--- src/rtl/traffic_phase_ctrl.sv ---
// N-phase round-robin signal controller with demand skipping, emergency preemption and cycle counting.
// Optional build macro TRAFFIC_GREEN_EXT_EN: hold GREEN indefinitely while no other phase is waiting.
module traffic_phase_ctrl #(
  parameter int NUM_PH   = 4,
  parameter int PW       = $clog2(NUM_PH),
  parameter int TW       = 16,
  parameter int GREEN_T  = 20,
  parameter int YELLOW_T = 4,
  parameter int ALLRED_T = 2,
  parameter int CNT_W    = 16
) (
  input  logic              clk,
  input  logic              rst,
  input  logic              tick_en,
  input  logic [NUM_PH-1:0] demand,
  input  logic              emerg_req,
  input  logic [PW-1:0]     emerg_phase,
  output logic [NUM_PH-1:0] green,
  output logic [NUM_PH-1:0] yellow,
  output logic [NUM_PH-1:0] red,
  output logic [PW-1:0]     active_phase,
  output logic [1:0]        state,
  output logic              cycle_tick,
  output logic [CNT_W-1:0]  cycle_count
);

  typedef enum logic [1:0] {
    ST_ALLRED = 2'd0,
    ST_GREEN  = 2'd1,
    ST_YELLOW = 2'd2,
    ST_EMERG  = 2'd3
  } state_t;

  localparam logic [TW-1:0] T_GREEN  = TW'(GREEN_T);
  localparam logic [TW-1:0] T_YELLOW = TW'(YELLOW_T);
  localparam logic [TW-1:0] T_ALLRED = TW'(ALLRED_T);

  state_t            st, nxt_st;
  logic [NUM_PH-1:0] dem_s1, dem_s2, dem_lat, clr;
  logic              emg_s1, emg_s2;
  logic [TW-1:0]     timer, nxt_timer;
  logic [PW-1:0]     last, nxt_last, nxt_act;
  logic [PW-1:0]     sel_phase, idx, emg_ph_ok;
  logic              sel_found, served, nxt_served, nxt_tick, expire;

  assign state     = st;
  assign expire    = tick_en && (timer == TW'(1));
  assign emg_ph_ok = (int'(emerg_phase) < NUM_PH) ? emerg_phase : '0;

  function automatic logic [NUM_PH-1:0] onehot(input logic [PW-1:0] p);
    return NUM_PH'(1) << p;
  endfunction

`ifdef TRAFFIC_GREEN_EXT_EN
  logic others_pending;
  assign others_pending = |(dem_lat & ~onehot(active_phase));
`endif

  // Round-robin search starting just after the last served phase.
  always_comb begin
    sel_found = 1'b0;
    sel_phase = '0;
    idx       = '0;
    for (int k = 1; k <= NUM_PH; k++) begin
      idx = PW'((int'(last) + k) % NUM_PH);
      if (!sel_found && dem_lat[idx]) begin
        sel_found = 1'b1;
        sel_phase = idx;
      end
    end
  end

  always_comb begin
    nxt_st     = st;
    nxt_timer  = timer;
    nxt_act    = active_phase;
    nxt_last   = last;
    nxt_served = served;
    nxt_tick   = 1'b0;
    clr        = '0;
    case (st)
      ST_ALLRED: begin
        if (expire) begin
          if (emg_s2) begin
            nxt_st  = ST_EMERG;
            nxt_act = emg_ph_ok;
          end else begin
            nxt_st     = ST_GREEN;
            nxt_timer  = T_GREEN;
            nxt_act    = sel_found ? sel_phase : '0;
            nxt_last   = nxt_act;
            nxt_served = 1'b1;
            // A wrap only counts once some phase has been served since reset.
            nxt_tick   = served && (nxt_act <= last);
            clr        = onehot(nxt_act);
          end
        end else if (tick_en) begin
          nxt_timer = timer - TW'(1);
        end
      end
      ST_GREEN: begin
        if (emg_s2) begin
          if (active_phase == emerg_phase) begin
            nxt_st = ST_EMERG;
          end else begin
            nxt_st    = ST_YELLOW;
            nxt_timer = T_YELLOW;
          end
        end else if (expire) begin
`ifdef TRAFFIC_GREEN_EXT_EN
          if (!others_pending) begin
            nxt_timer = T_GREEN;
          end else begin
            nxt_st    = ST_YELLOW;
            nxt_timer = T_YELLOW;
          end
`else
          nxt_st    = ST_YELLOW;
          nxt_timer = T_YELLOW;
`endif
        end else if (tick_en) begin
          nxt_timer = timer - TW'(1);
        end
      end
      ST_YELLOW: begin
        if (expire) begin
          nxt_st    = ST_ALLRED;
          nxt_timer = T_ALLRED;
        end else if (tick_en) begin
          nxt_timer = timer - TW'(1);
        end
      end
      ST_EMERG: begin
        if (!emg_s2) begin
          nxt_st     = ST_YELLOW;
          nxt_timer  = T_YELLOW;
          nxt_last   = active_phase;
          nxt_served = 1'b1;
        end
      end
      default: begin
        nxt_st    = ST_ALLRED;
        nxt_timer = T_ALLRED;
      end
    endcase
  end

  always_ff @(posedge clk or posedge rst) begin
    if (rst) begin
      st           <= ST_ALLRED;
      timer        <= T_ALLRED;
      active_phase <= '0;
      last         <= PW'(NUM_PH - 1);
      served       <= 1'b0;
      dem_s1       <= '0;
      dem_s2       <= '0;
      dem_lat      <= '0;
      emg_s1       <= 1'b0;
      emg_s2       <= 1'b0;
      green        <= '0;
      yellow       <= '0;
      red          <= '1;
      cycle_tick   <= 1'b0;
      cycle_count  <= '0;
    end else begin
      dem_s1       <= demand;
      dem_s2       <= dem_s1;
      emg_s1       <= emerg_req;
      emg_s2       <= emg_s1;
      dem_lat      <= (dem_lat | dem_s2) & ~clr;
      st           <= nxt_st;
      timer        <= nxt_timer;
      active_phase <= nxt_act;
      last         <= nxt_last;
      served       <= nxt_served;
      green        <= (nxt_st == ST_GREEN || nxt_st == ST_EMERG) ? onehot(nxt_act) : '0;
      yellow       <= (nxt_st == ST_YELLOW) ? onehot(nxt_act) : '0;
      red          <= (nxt_st == ST_ALLRED) ? '1 : ~onehot(nxt_act);
      cycle_tick   <= nxt_tick;
      if (nxt_tick && cycle_count != '1)
        cycle_count <= cycle_count + CNT_W'(1);
    end
  end

endmodule

--- config.mk ---
export PLATFORM = asap7
export DESIGN_NAME = traffic_phase_ctrl
export DESIGN_NICKNAME = d
export VERILOG_FILES = /design/src/rtl/traffic_phase_ctrl.sv
export SDC_FILE = /design/constraint.sdc
export NUM_CORES = 1
export LEC_CHECK = 0
export BUFFER_PORTS_ARGS = -buffer_cell BUFx2_ASAP7_75t_R
export CAP_MARGIN = 20
export CORE_ASPECT_RATIO = 0.5
export CORE_MARGIN = 0.75
export CORE_UTILIZATION = 59
export CORNER = TC
export DETAILED_ROUTE_END_ITERATION = 7
export MAX_ROUTING_LAYER = M5
export PLACE_DENSITY = 0.91
export SLEW_MARGIN = 15
export SYNTH_ARGS = -nofsm -noshare
export SYNTH_HDL_FRONTEND = slang
export SYNTH_SLANG_ARGS = --single-unit
--- constraint.sdc ---
# times in ps, capacitances in fF
create_clock -name clk -period 370 [get_ports clk]
set_input_delay 37 -clock clk [delete_from_list [all_inputs] [get_ports clk]]
set_output_delay 37 -clock clk [all_outputs]
set_load 2 [all_outputs]
=== After elaboration in Yosys (flattened, before gate mapping) ===
Index checks and enable logic that the tools add are counted.

* Word-level logic and storage cells: 115
* Output and inout port bits: 33
* Input bits: 10
* Flip-flop bits (word level): 66

* Shift operators: 2
* $lt $le $gt $ge: 5
* $add $sub $neg: 6
* Bitwise gates (word level): 4
* Muxes and demuxes: 53
* Reductions and logical operators: 16
* Equality and inequality tests: 14

{| class="wikitable"
|+ Operators by type and width
! kind !! number
|-
| 16-bit 2-to-1 mux || 8
|-
| 16-bit one-hot mux with 4 select lines || 1
|-
| 2-bit 2-to-1 mux || 17
|-
| 4-bit 2-to-1 mux || 6
|-
| 16-bit by 1-bit adder with 16-bit output (second input constant) || 1
|-
| 16-bit by 1-bit equality test with 1-bit output (second input constant) || 1
|-
| 16-bit inequality test (second input constant) || 1
|-
| 16-bit by 1-bit subtractor with 16-bit output (second input constant) || 1
|-
| 1-bit 2-to-1 mux || 14
|-
| 2-bit by 3-bit less-than comparator with 1-bit output (second input constant) || 4
|-
| 1-bit binary-select mux with 2-bit select || 4
|-
| 2-bit equality test (second input constant) || 4
|-
| 4-bit NOT || 2
|-
| 2-bit one-hot mux with 4 select lines || 1
|-
| 1-bit by 2-bit << shifter with 4-bit output (first input constant) || 2
|-
| 1-bit logical AND || 6
|-
| 2-bit inequality test (second input constant) || 3
|-
| 3-bit inequality test (second input constant) || 2
|-
| 2-bit by 1-bit adder with 2-bit output (second input constant) || 2
|-
| 2-bit adder (second input constant) || 2
|-
| 4-bit bitwise AND || 1
|-
| 2-bit by 1-bit equality test with 1-bit output (second input constant) || 2
|-
| 2-bit zero test || 2
|-
| 4-bit bitwise OR || 1
|-
| other kinds (10) || 12
|}

=== Logic depth before layout (Yosys ltp) ===
Gate-level depths: netlist (run 1).

* Depth in word-level cells: 20
* Gate-level depth with buffers: 8
* Depth with buffers taken out: 6

=== Worst setup path after synthesis (run 1) ===
OpenSTA, ideal clock, no wires.

* Path kind: reg2reg
* Start point: reg timer[10]
* End point: reg cycle_count[3]
* Cell stages (with the launch flop): 7
* Period minus slack after synthesis: 305.2 ps
* Path buffers: 1
* Setup slack: 64.8 ps
* Data required time: 343.5 ps
* Setup time: 26.5 ps
* Data arrival time: 278.7 ps
* Path through: DFFASRHQNx1 -> AND5x2 -> NAND3x2 -> OR4x1 -> BUFx6f -> OR5x1 -> XNOR2x1

* Word-level cells in the longest chain between the ends: 5

{| class="wikitable"
|+ Ends and longest elaborated chain
! item !! line !! source
|-
| start, declared || 41 || <nowiki>logic [TW-1:0] timer, nxt_timer;</nowiki>
|-
| start signal, assigned || 172 || <nowiki>timer <= nxt_timer;</nowiki>
|-
| 16-bit by 1-bit equality test with 1-bit output || 47 || <nowiki>assign expire = tick_en && (timer == TW'(1));</nowiki>
|-
| 1-bit logical AND || 47 ||
|-
| 1-bit 2-to-1 mux || 83 || <nowiki>if (expire) begin</nowiki>
|-
| 1-bit 2-to-1 mux || 81 || <nowiki>case (st)</nowiki>
|-
| 1-bit logical AND || 180 || <nowiki>if (nxt_tick && cycle_count != '1)</nowiki>
|-
| end signal, assigned || 181 || <nowiki>cycle_count <= cycle_count + CNT_W'(1);</nowiki>
|-
| end, declared || 24 || <nowiki>output logic [CNT_W-1:0] cycle_count</nowiki>
|}

No other way between the ends.
A chain may end at the register's enable or synchronous reset.

=== Worst setup path in the final report (run 1) ===
* Start point: reg timer[10]
* End point: reg timer[11]

* Word-level cells in the longest chain between the ends: 5
* Elaborated cells between the ends (all ways): 11
* Classes of those cells: 1 x add/sub; 2 x eq/ne; 6 x mux; 2 x reduce/logical

{| class="wikitable"
|+ Ends and longest elaborated chain
! item !! line !! source
|-
| 16-bit by 1-bit subtractor with 16-bit output or 16-bit by 1-bit equality test with 1-bit output (tied branches) || -- ||
|-
| 16-bit 2-to-1 mux or 1-bit logical AND (tied branches) || -- ||
|-
| 16-bit 2-to-1 mux || 109 || <nowiki>end else if (expire) begin</nowiki>
|-
| 16-bit 2-to-1 mux || 102 || <nowiki>if (emg_s2) begin</nowiki>
|-
| 16-bit one-hot mux with 4 select lines || 81 ||
|}

Parallel ways exist; a longest one is shown, timed or not.

==> results of run 1 <==
per-layer routing:
| layer | vias to the layer above | part of all wire | global-route usage |
|---|---|---|---|
| M2 | 1931 | 0.34 | 0.2328 |
| M6 | 0 | 0 | - |
| M3 | 285 | 0.49 | 0.1969 |
| M7 | - | 0 | - |
| M5 | 0 | 0.034 | 0.02860 |
| M1 | 1321 | - | - |
| M4 | 44 | 0.13 | 0.03781 |
layout by cell type, fill, tap and decap left out, types with 4 or more instances in the layout:
master and instances:
DFFASRHQNx1 66, TIEHIx1 66, INVx1 55, BUFx2 53, OR3x1 23, AND3x1 22, OA21x2 20, OR4x1 14
XNOR2x2 13, AND2x2 12, OAI21x1 11, NAND2x1 11, NOR2x1 9, BUFx4 9, XNOR2x1 8, OR5x1 7
AO21x1 6, BUFx3 6, AND4x1 5, AOI21x1 5, OA211x2 4, OR2x2 4
cell usage after synthesis, types with 5 or more instances:
cell type and instances:
AOI21x1 5, OR5x1 7, BUFx2 9, OA21x2 20
NOR2x1 9, INVx1 56, XNOR2x1 8, AO21x1 6
XNOR2x2 13, NAND2x1 11, OR4x1 14, OR3x1 23
AND3x1 22, OAI21x1 11, AND2x2 12, DFFASRHQNx1 66
AND4x1 5
critical path, cell delays in order, from the launching register on:
cell,delay (ps)
DFFASRHQNx1,74
AND5x2,57
AND3x1,55
AO32x1,36
BUFx3,39
OA31x2,38
OA21x2,20
sequential cells by signal, summed over array words and instances (netlist names):
signal        flops
active_phase      2
cycle_count      16
cycle_tick        1
dem_s1            4
green             4
served            1
yellow            4
dem_s2            4
state             2
dem_lat           4
red               4
last              2
timer            16
emg_s1            1
emg_s2            1
per-stage QoR:
step	worst slack, ps	area [sq um]
CTS	31.35	60.73
global placement	40.92	58.04
detailed placement	36.31	58.04
global route	22.11	60.73
floorplan	64.82	54.40
finish	30.34	60.73
timing repair:
action                     CTS  global route
resized for setup            0             0
setup endpoints to repair    0             0
setup buffers                0             0
hold buffers                10             0
hold endpoints to repair     5             0
logic make-up (layout without fill, tap and decap cells):
group                  count (synthesis)  count (layout)  share of synthesized area
AO/OA/AOI/OAI                         63              63                     0.1462
XOR/XNOR                              21              21                    0.06759
buffers and inverters                 73             131                    0.07692
flip-flops                            66              66                     0.4853
other                                  1              66                  0.0008484
AND/OR/NAND/NOR                      116             116                     0.2231
layout make-up:
| type | count | share of cell area |
|---|---|---|
| multi-input combinational | 200 | 0.3709 |
| tie | 66 | 0.04754 |
| tap | 48 | 0.02305 |
| clock buffer | 15 | 0.03217 |
| timing repair buffer | 58 | 0.07107 |
| inverter | 58 | 0.04322 |
| sequential | 66 | 0.4120 |
worst min-delay path by stage:
stage | from | end | slack (ps)
after detailed placement | demand[0] | dem_s1[0]$_DFF_PP0_ | 43
after global placement | demand[2] | dem_s1[2]$_DFF_PP0_ | 42
after global routing | demand[2] | dem_s1[2]$_DFF_PP0_ | 4
after CTS | rst | timer[5]$_DFFE_PP0P_ | 7
after floorplan | demand[0] | dem_s1[0]$_DFF_PP0_ | 27
final | rst | timer[5]$_DFFE_PP0P_ | 7
report_power, final:
part | total (W) | leakage, nW | internal [W] | switching, W
Sequential | 0.000196 | 11.4 | 0.000176 | 0.0000195
Combinational | 0.0000617 | 33.3 | 0.0000326 | 0.0000291
Clock | 0.000168 | 2.54 | 0.0000978 | 0.0000705
Total | 0.000426 | 47.3 | 0.000307 | 0.000119
==> impl_results.md, run 1 <==
- CTS tree: built
- M3 routed WL: about 450 um
- Least-Margin Pin Slew: 156.4 ps
- DP Cell Count: 486
- Crit end category: register
- Final Hold Slack: 6.781 ps
- Static Leak: 47.25 nW
- Area Overhead vs Synth: 17.79%
- Fraction of registers with async set/reset: 1.000
- Mapped Avg Cell Area: 0.1516 sq um
- Critical path launch point: timer[10]$_DFFE_PP0P_
- Warnings, synthesis: 1
- Post-DP HPWL: 662.6 um
- Fin util: 0.7112
- Die Width: 14.72 um
- Final TNS setup: 0 ps
- Routed WL: 910 um
- Synth top area share: 0.4853
- GPL Wtd Cong: about 0.72
- Fillers: 375
- Total routed wire length on the M2 layer: 307 um
- F_max: 2.944 GHz
- Clock Pin Slew Worst Setup and Hold Paths: 20 ps
- Total Power: 0.0004259 W
- Via count: approximately 3600
- H-tree levels: 3
- Clock latency on the worst-skew pair: 62 ps
- Synthesized area: 51.56 sq um
- Clock buffer depth: 2
- Largest net degree at the start of global routing: 35
- Status: completed
- CTS buffer count: 9
- RSZ-0062 raised after global routing: false
- Antenna viol nets, final: 0
- Final hold violations: 0
- Number of max-cap violations: 0
- R2r startpoint: timer[10]$_DFFE_PP0P_
- Slew Viols, Final: 0
- Clock root buffer: BUFx4
- DR pass1 iterations: 4
- Drt drc: 0
- Diode count: 0
- Drt first-iter violations: 117
- Total die area: 119.4 sq um
- IO Port Bufs: 42
- # rows: 24
- Post-route minimum period: around 340 ps
- Critical path peak fanout: 18
- First-pass GRT wire length: between 1500 and 2000 um
- Final setup violation count: 0
- Reg2reg end: timer[11]$_DFFE_PP0P_
- Largest cells by area after synthesis: DFFASRHQNx1, INVx1, XNOR2x2
- Yosys reg bits: 66
- FF+latch area: ~25 sq um
- Pwr dens: 7013 mW/mm^2
- Core area: 85.38 sq um
- Worst EP required: just over 400 ps
- Vias/cell: 7.008
- Cell taking the most area after synthesis: DFFASRHQNx1
- Startpoint types: register
- Starting density of the core: 0.6038
- Drt wl/cell: 1.781 um
- Clk_skew: just over 4 ps
- Seq/Total Area, Yosys: 0.4853
- Synth Instances: 340
- Area of the multi-input gates: 22.53 sq um
- GRT Overall Usage: 0.1312
- VDD IR max: about 0.0021 V
- Die Height: roughly 8.1 um
- Critical path class: register to register
- Fin cells: 511
- Nets: 469
- Relative slew slack: 0.5112
- Worst R2R Path Depth: 6
- M4 wire len: 121 um
- GRT overflow: 0
- Count of cell types in the netlist: 39
- Worst endpoint data arrival time: 385 ps
- Hold crit path type: input port to async pin
- Clock sinks: 66
- IO Pins: 43
- Reg2reg setup slack: 30 ps
- Vias in the first global route: 3265
- CP endpoint: timer[11]$_DFFE_PP0P_
- Final Cycle Share: 0.9180
- Leading register cell type out of synthesis: DFFASRHQNx1
- Layout cell share with drive strength beyond 1: 0.2894
Note: power is estimated with default switching activity, not from simulation.
==> run 2, diff against run 1 <==
--- a/config.mk
+++ b/config.mk
@@ -9,11 +9,11 @@
 export CAP_MARGIN = 20
 export CORE_ASPECT_RATIO = 0.5
 export CORE_MARGIN = 0.75
-export CORE_UTILIZATION = 59
+export CORE_UTILIZATION = 30
 export CORNER = TC
 export DETAILED_ROUTE_END_ITERATION = 7
 export MAX_ROUTING_LAYER = M5
-export PLACE_DENSITY = 0.91
+export PLACE_DENSITY = 0.57
 export SLEW_MARGIN = 15
 export SYNTH_ARGS = -nofsm -noshare
 export SYNTH_HDL_FRONTEND = slang
==> impl_results.md, run 2 (synthesis gave the netlist of run 1 again) <==
- Final setup violation count: 0
- Final Cycle Share: 0.9269
- Startpoint types: register
- Crit end category: register
- Placed Area: 58.71 sq um
- # rows: 34
- Post-route minimum period: 343.0 ps
- Psw: around 0.00013 W
- Total die area: 215.8 sq um
- Sw Ratio: 0.3139
- Final setup margin: ~27 ps
- M3 routed WL: 465 um
- Status: completed
- Layout cell share with drive strength beyond 1: 0.2925
- Drt first-iter violations: 90
- Drt wl/cell: around 1.8 um
- Clock latency on the worst-skew pair: 64 ps
- Logic pwr share: 0.168
- Reg2reg setup slack: around 27 ps
- DR pass1 iterations: 2
- M4 wire len: 64 um
- Critical path peak fanout: 18
- Final TNS setup: 0 ps
- H-tree levels: 3
- Clk_skew: 5.023 ps
- Area Overhead vs Synth: 18.69%
- Int Pwr: 0.0002849 W
- IO Pins: 43
- Top Layer Used: M5
- VDD IR max: 0.001958 V
- GRT overflow: 0
- Core area: 170.0 sq um
- Antenna viol nets, final: 0
- Die Height: 10.77 um
- Relative slew slack: 0.3611
- Die Width: ~20 um
- Static Leak: about 47 nW
- Clock root buffer: BUFx4
- Top Registers: cycle_count (16), timer (16)
- Pwr dens: around 6800 mW/mm^2
- Diode count: 0
- Hold crit path type: input port to async pin
- GRT Overall Usage: 0.07376
- Clock buffer depth: 2
- RSZ-0062 raised after global routing: false
- Nets: between 400 and 500
- F_max: 2.916 GHz
- Drt drc: 0
- Commonest cells after routing, fill and taps aside: DFFASRHQNx1, TIEHIx1, INVx1
- R2r startpoint: timer[10]$_DFFE_PP0P_
- Critical path class: register to register
- CTS buffer count: 9
- Via count: 3468
- CTS tree: built
- Starting density of the core: 0.3032
- Clk network pwr share: 0.371
- Clock Pin Slew Worst Setup and Hold Paths: 24 ps
- Least-Margin Pin Slew: 204.4 ps
- Clock sinks: 66
- Design area: 61.19 sq um
- Slew Viols, Final: 0
- First-pass GRT wire length: 1558 um
- Worst R2R Path Depth: 6
- Vias/cell: between 6 and 7
- Number of max-cap violations: 0
- Post-DP HPWL: between 600 and 700 um
- Pre-CTS setup slack: 32.54 ps
- Routed WL: 950 um
- Final hold violations: 0
- Fin util: 0.3599
- Vias in the first global route: around 3200
- Worst EP required: 416 ps
- Sequential power share: 0.460
- Total routed wire length on the M2 layer: 394 um
- Worst endpoint data arrival time: between 300 and 400 ps
- Reg2reg end: timer[11]$_DFFE_PP0P_
- Largest net degree at the start of global routing: 41
- IO Port Bufs: 42
- GPL Wtd Cong: 0.5668
## run 2: metrics by stage
step / hold slack (ps) / std cells / total power (W)
after global placement: 42.39 / 507 / 0.0002638
after global routing: 2.699 / 533 / 0.0004307
after detailed placement: 42.53 / 507 / 0.0002644
final: 5.062 / 533 / 0.0004153
after floorplan: 26.62 / 405 / 0.0002522
after CTS: 4.380 / 533 / 0.0004191
## run 2: worst max path at each step
stage,slack (ps),depth (start not counted),to,start
2_1_floorplan,65,6,cycle_count[3]$_DFFE_PP0P_,timer[10]$_DFFE_PP0P_
3_3_place_gp,39,6,timer[11]$_DFFE_PP0P_,timer[10]$_DFFE_PP0P_
3_5_place_dp,33,6,timer[11]$_DFFE_PP0P_,timer[10]$_DFFE_PP0P_
4_1_cts,27,6,timer[11]$_DFFE_PP0P_,timer[10]$_DFFE_PP0P_
5_1_grt,18,6,timer[11]$_DFFE_PP0P_,timer[10]$_DFFE_PP0P_
6_report,27,6,timer[11]$_DFFE_PP0P_,timer[10]$_DFFE_PP0P_
## run 2: area by class of cell
class | instances | area, sq um
Timing Repair Buffer | 59 | 4.403
Clock inverter | 5 | 0.4228
Fill cell | 820 | 108.8
Sequential cell | 66 | 25.02
Inverter | 58 | 2.624
Tie cell | 66 | 2.887
Multi-Input combinational cell | 200 | 22.53
Clock buffer | 11 | 1.327
Tap cell | 68 | 1.983
## run 2: worst max-delay path: stages (launching register included)
cell,delay [ps]
DFFASRHQNx1,75
AND5x2,57
AND3x1,56
AO32x1,36
BUFx3,39
OA31x2,39
OA21x2,20
## run 2: repair_timing
action | 4_1_cts | 5_1_grt
setup buffers | 0 | 0
hold endpoints to repair | 5 | 0
resized for setup | 0 | 0
hold buffers | 10 | 0
## run 2: power by group through the flow
stage                     sequential, W  combinational (W)  clock [W]
after floorplan                0.000197          0.0000552          0
after global placement         0.000196          0.0000677          0
after detailed placement       0.000196          0.0000686          0
after CTS                      0.000191          0.0000702   0.000158
after global routing           0.000192          0.0000737   0.000165
final                          0.000191          0.0000700   0.000154
## run 2: metal layers
metal / up-vias / global-route usage
M3: 153 / 0.1109
M5: 0 / 0.01686
M1: 1320 / -
M7: - / -
M6: 0 / -
M2: 1958 / 0.1307
M4: 37 / 0.01795
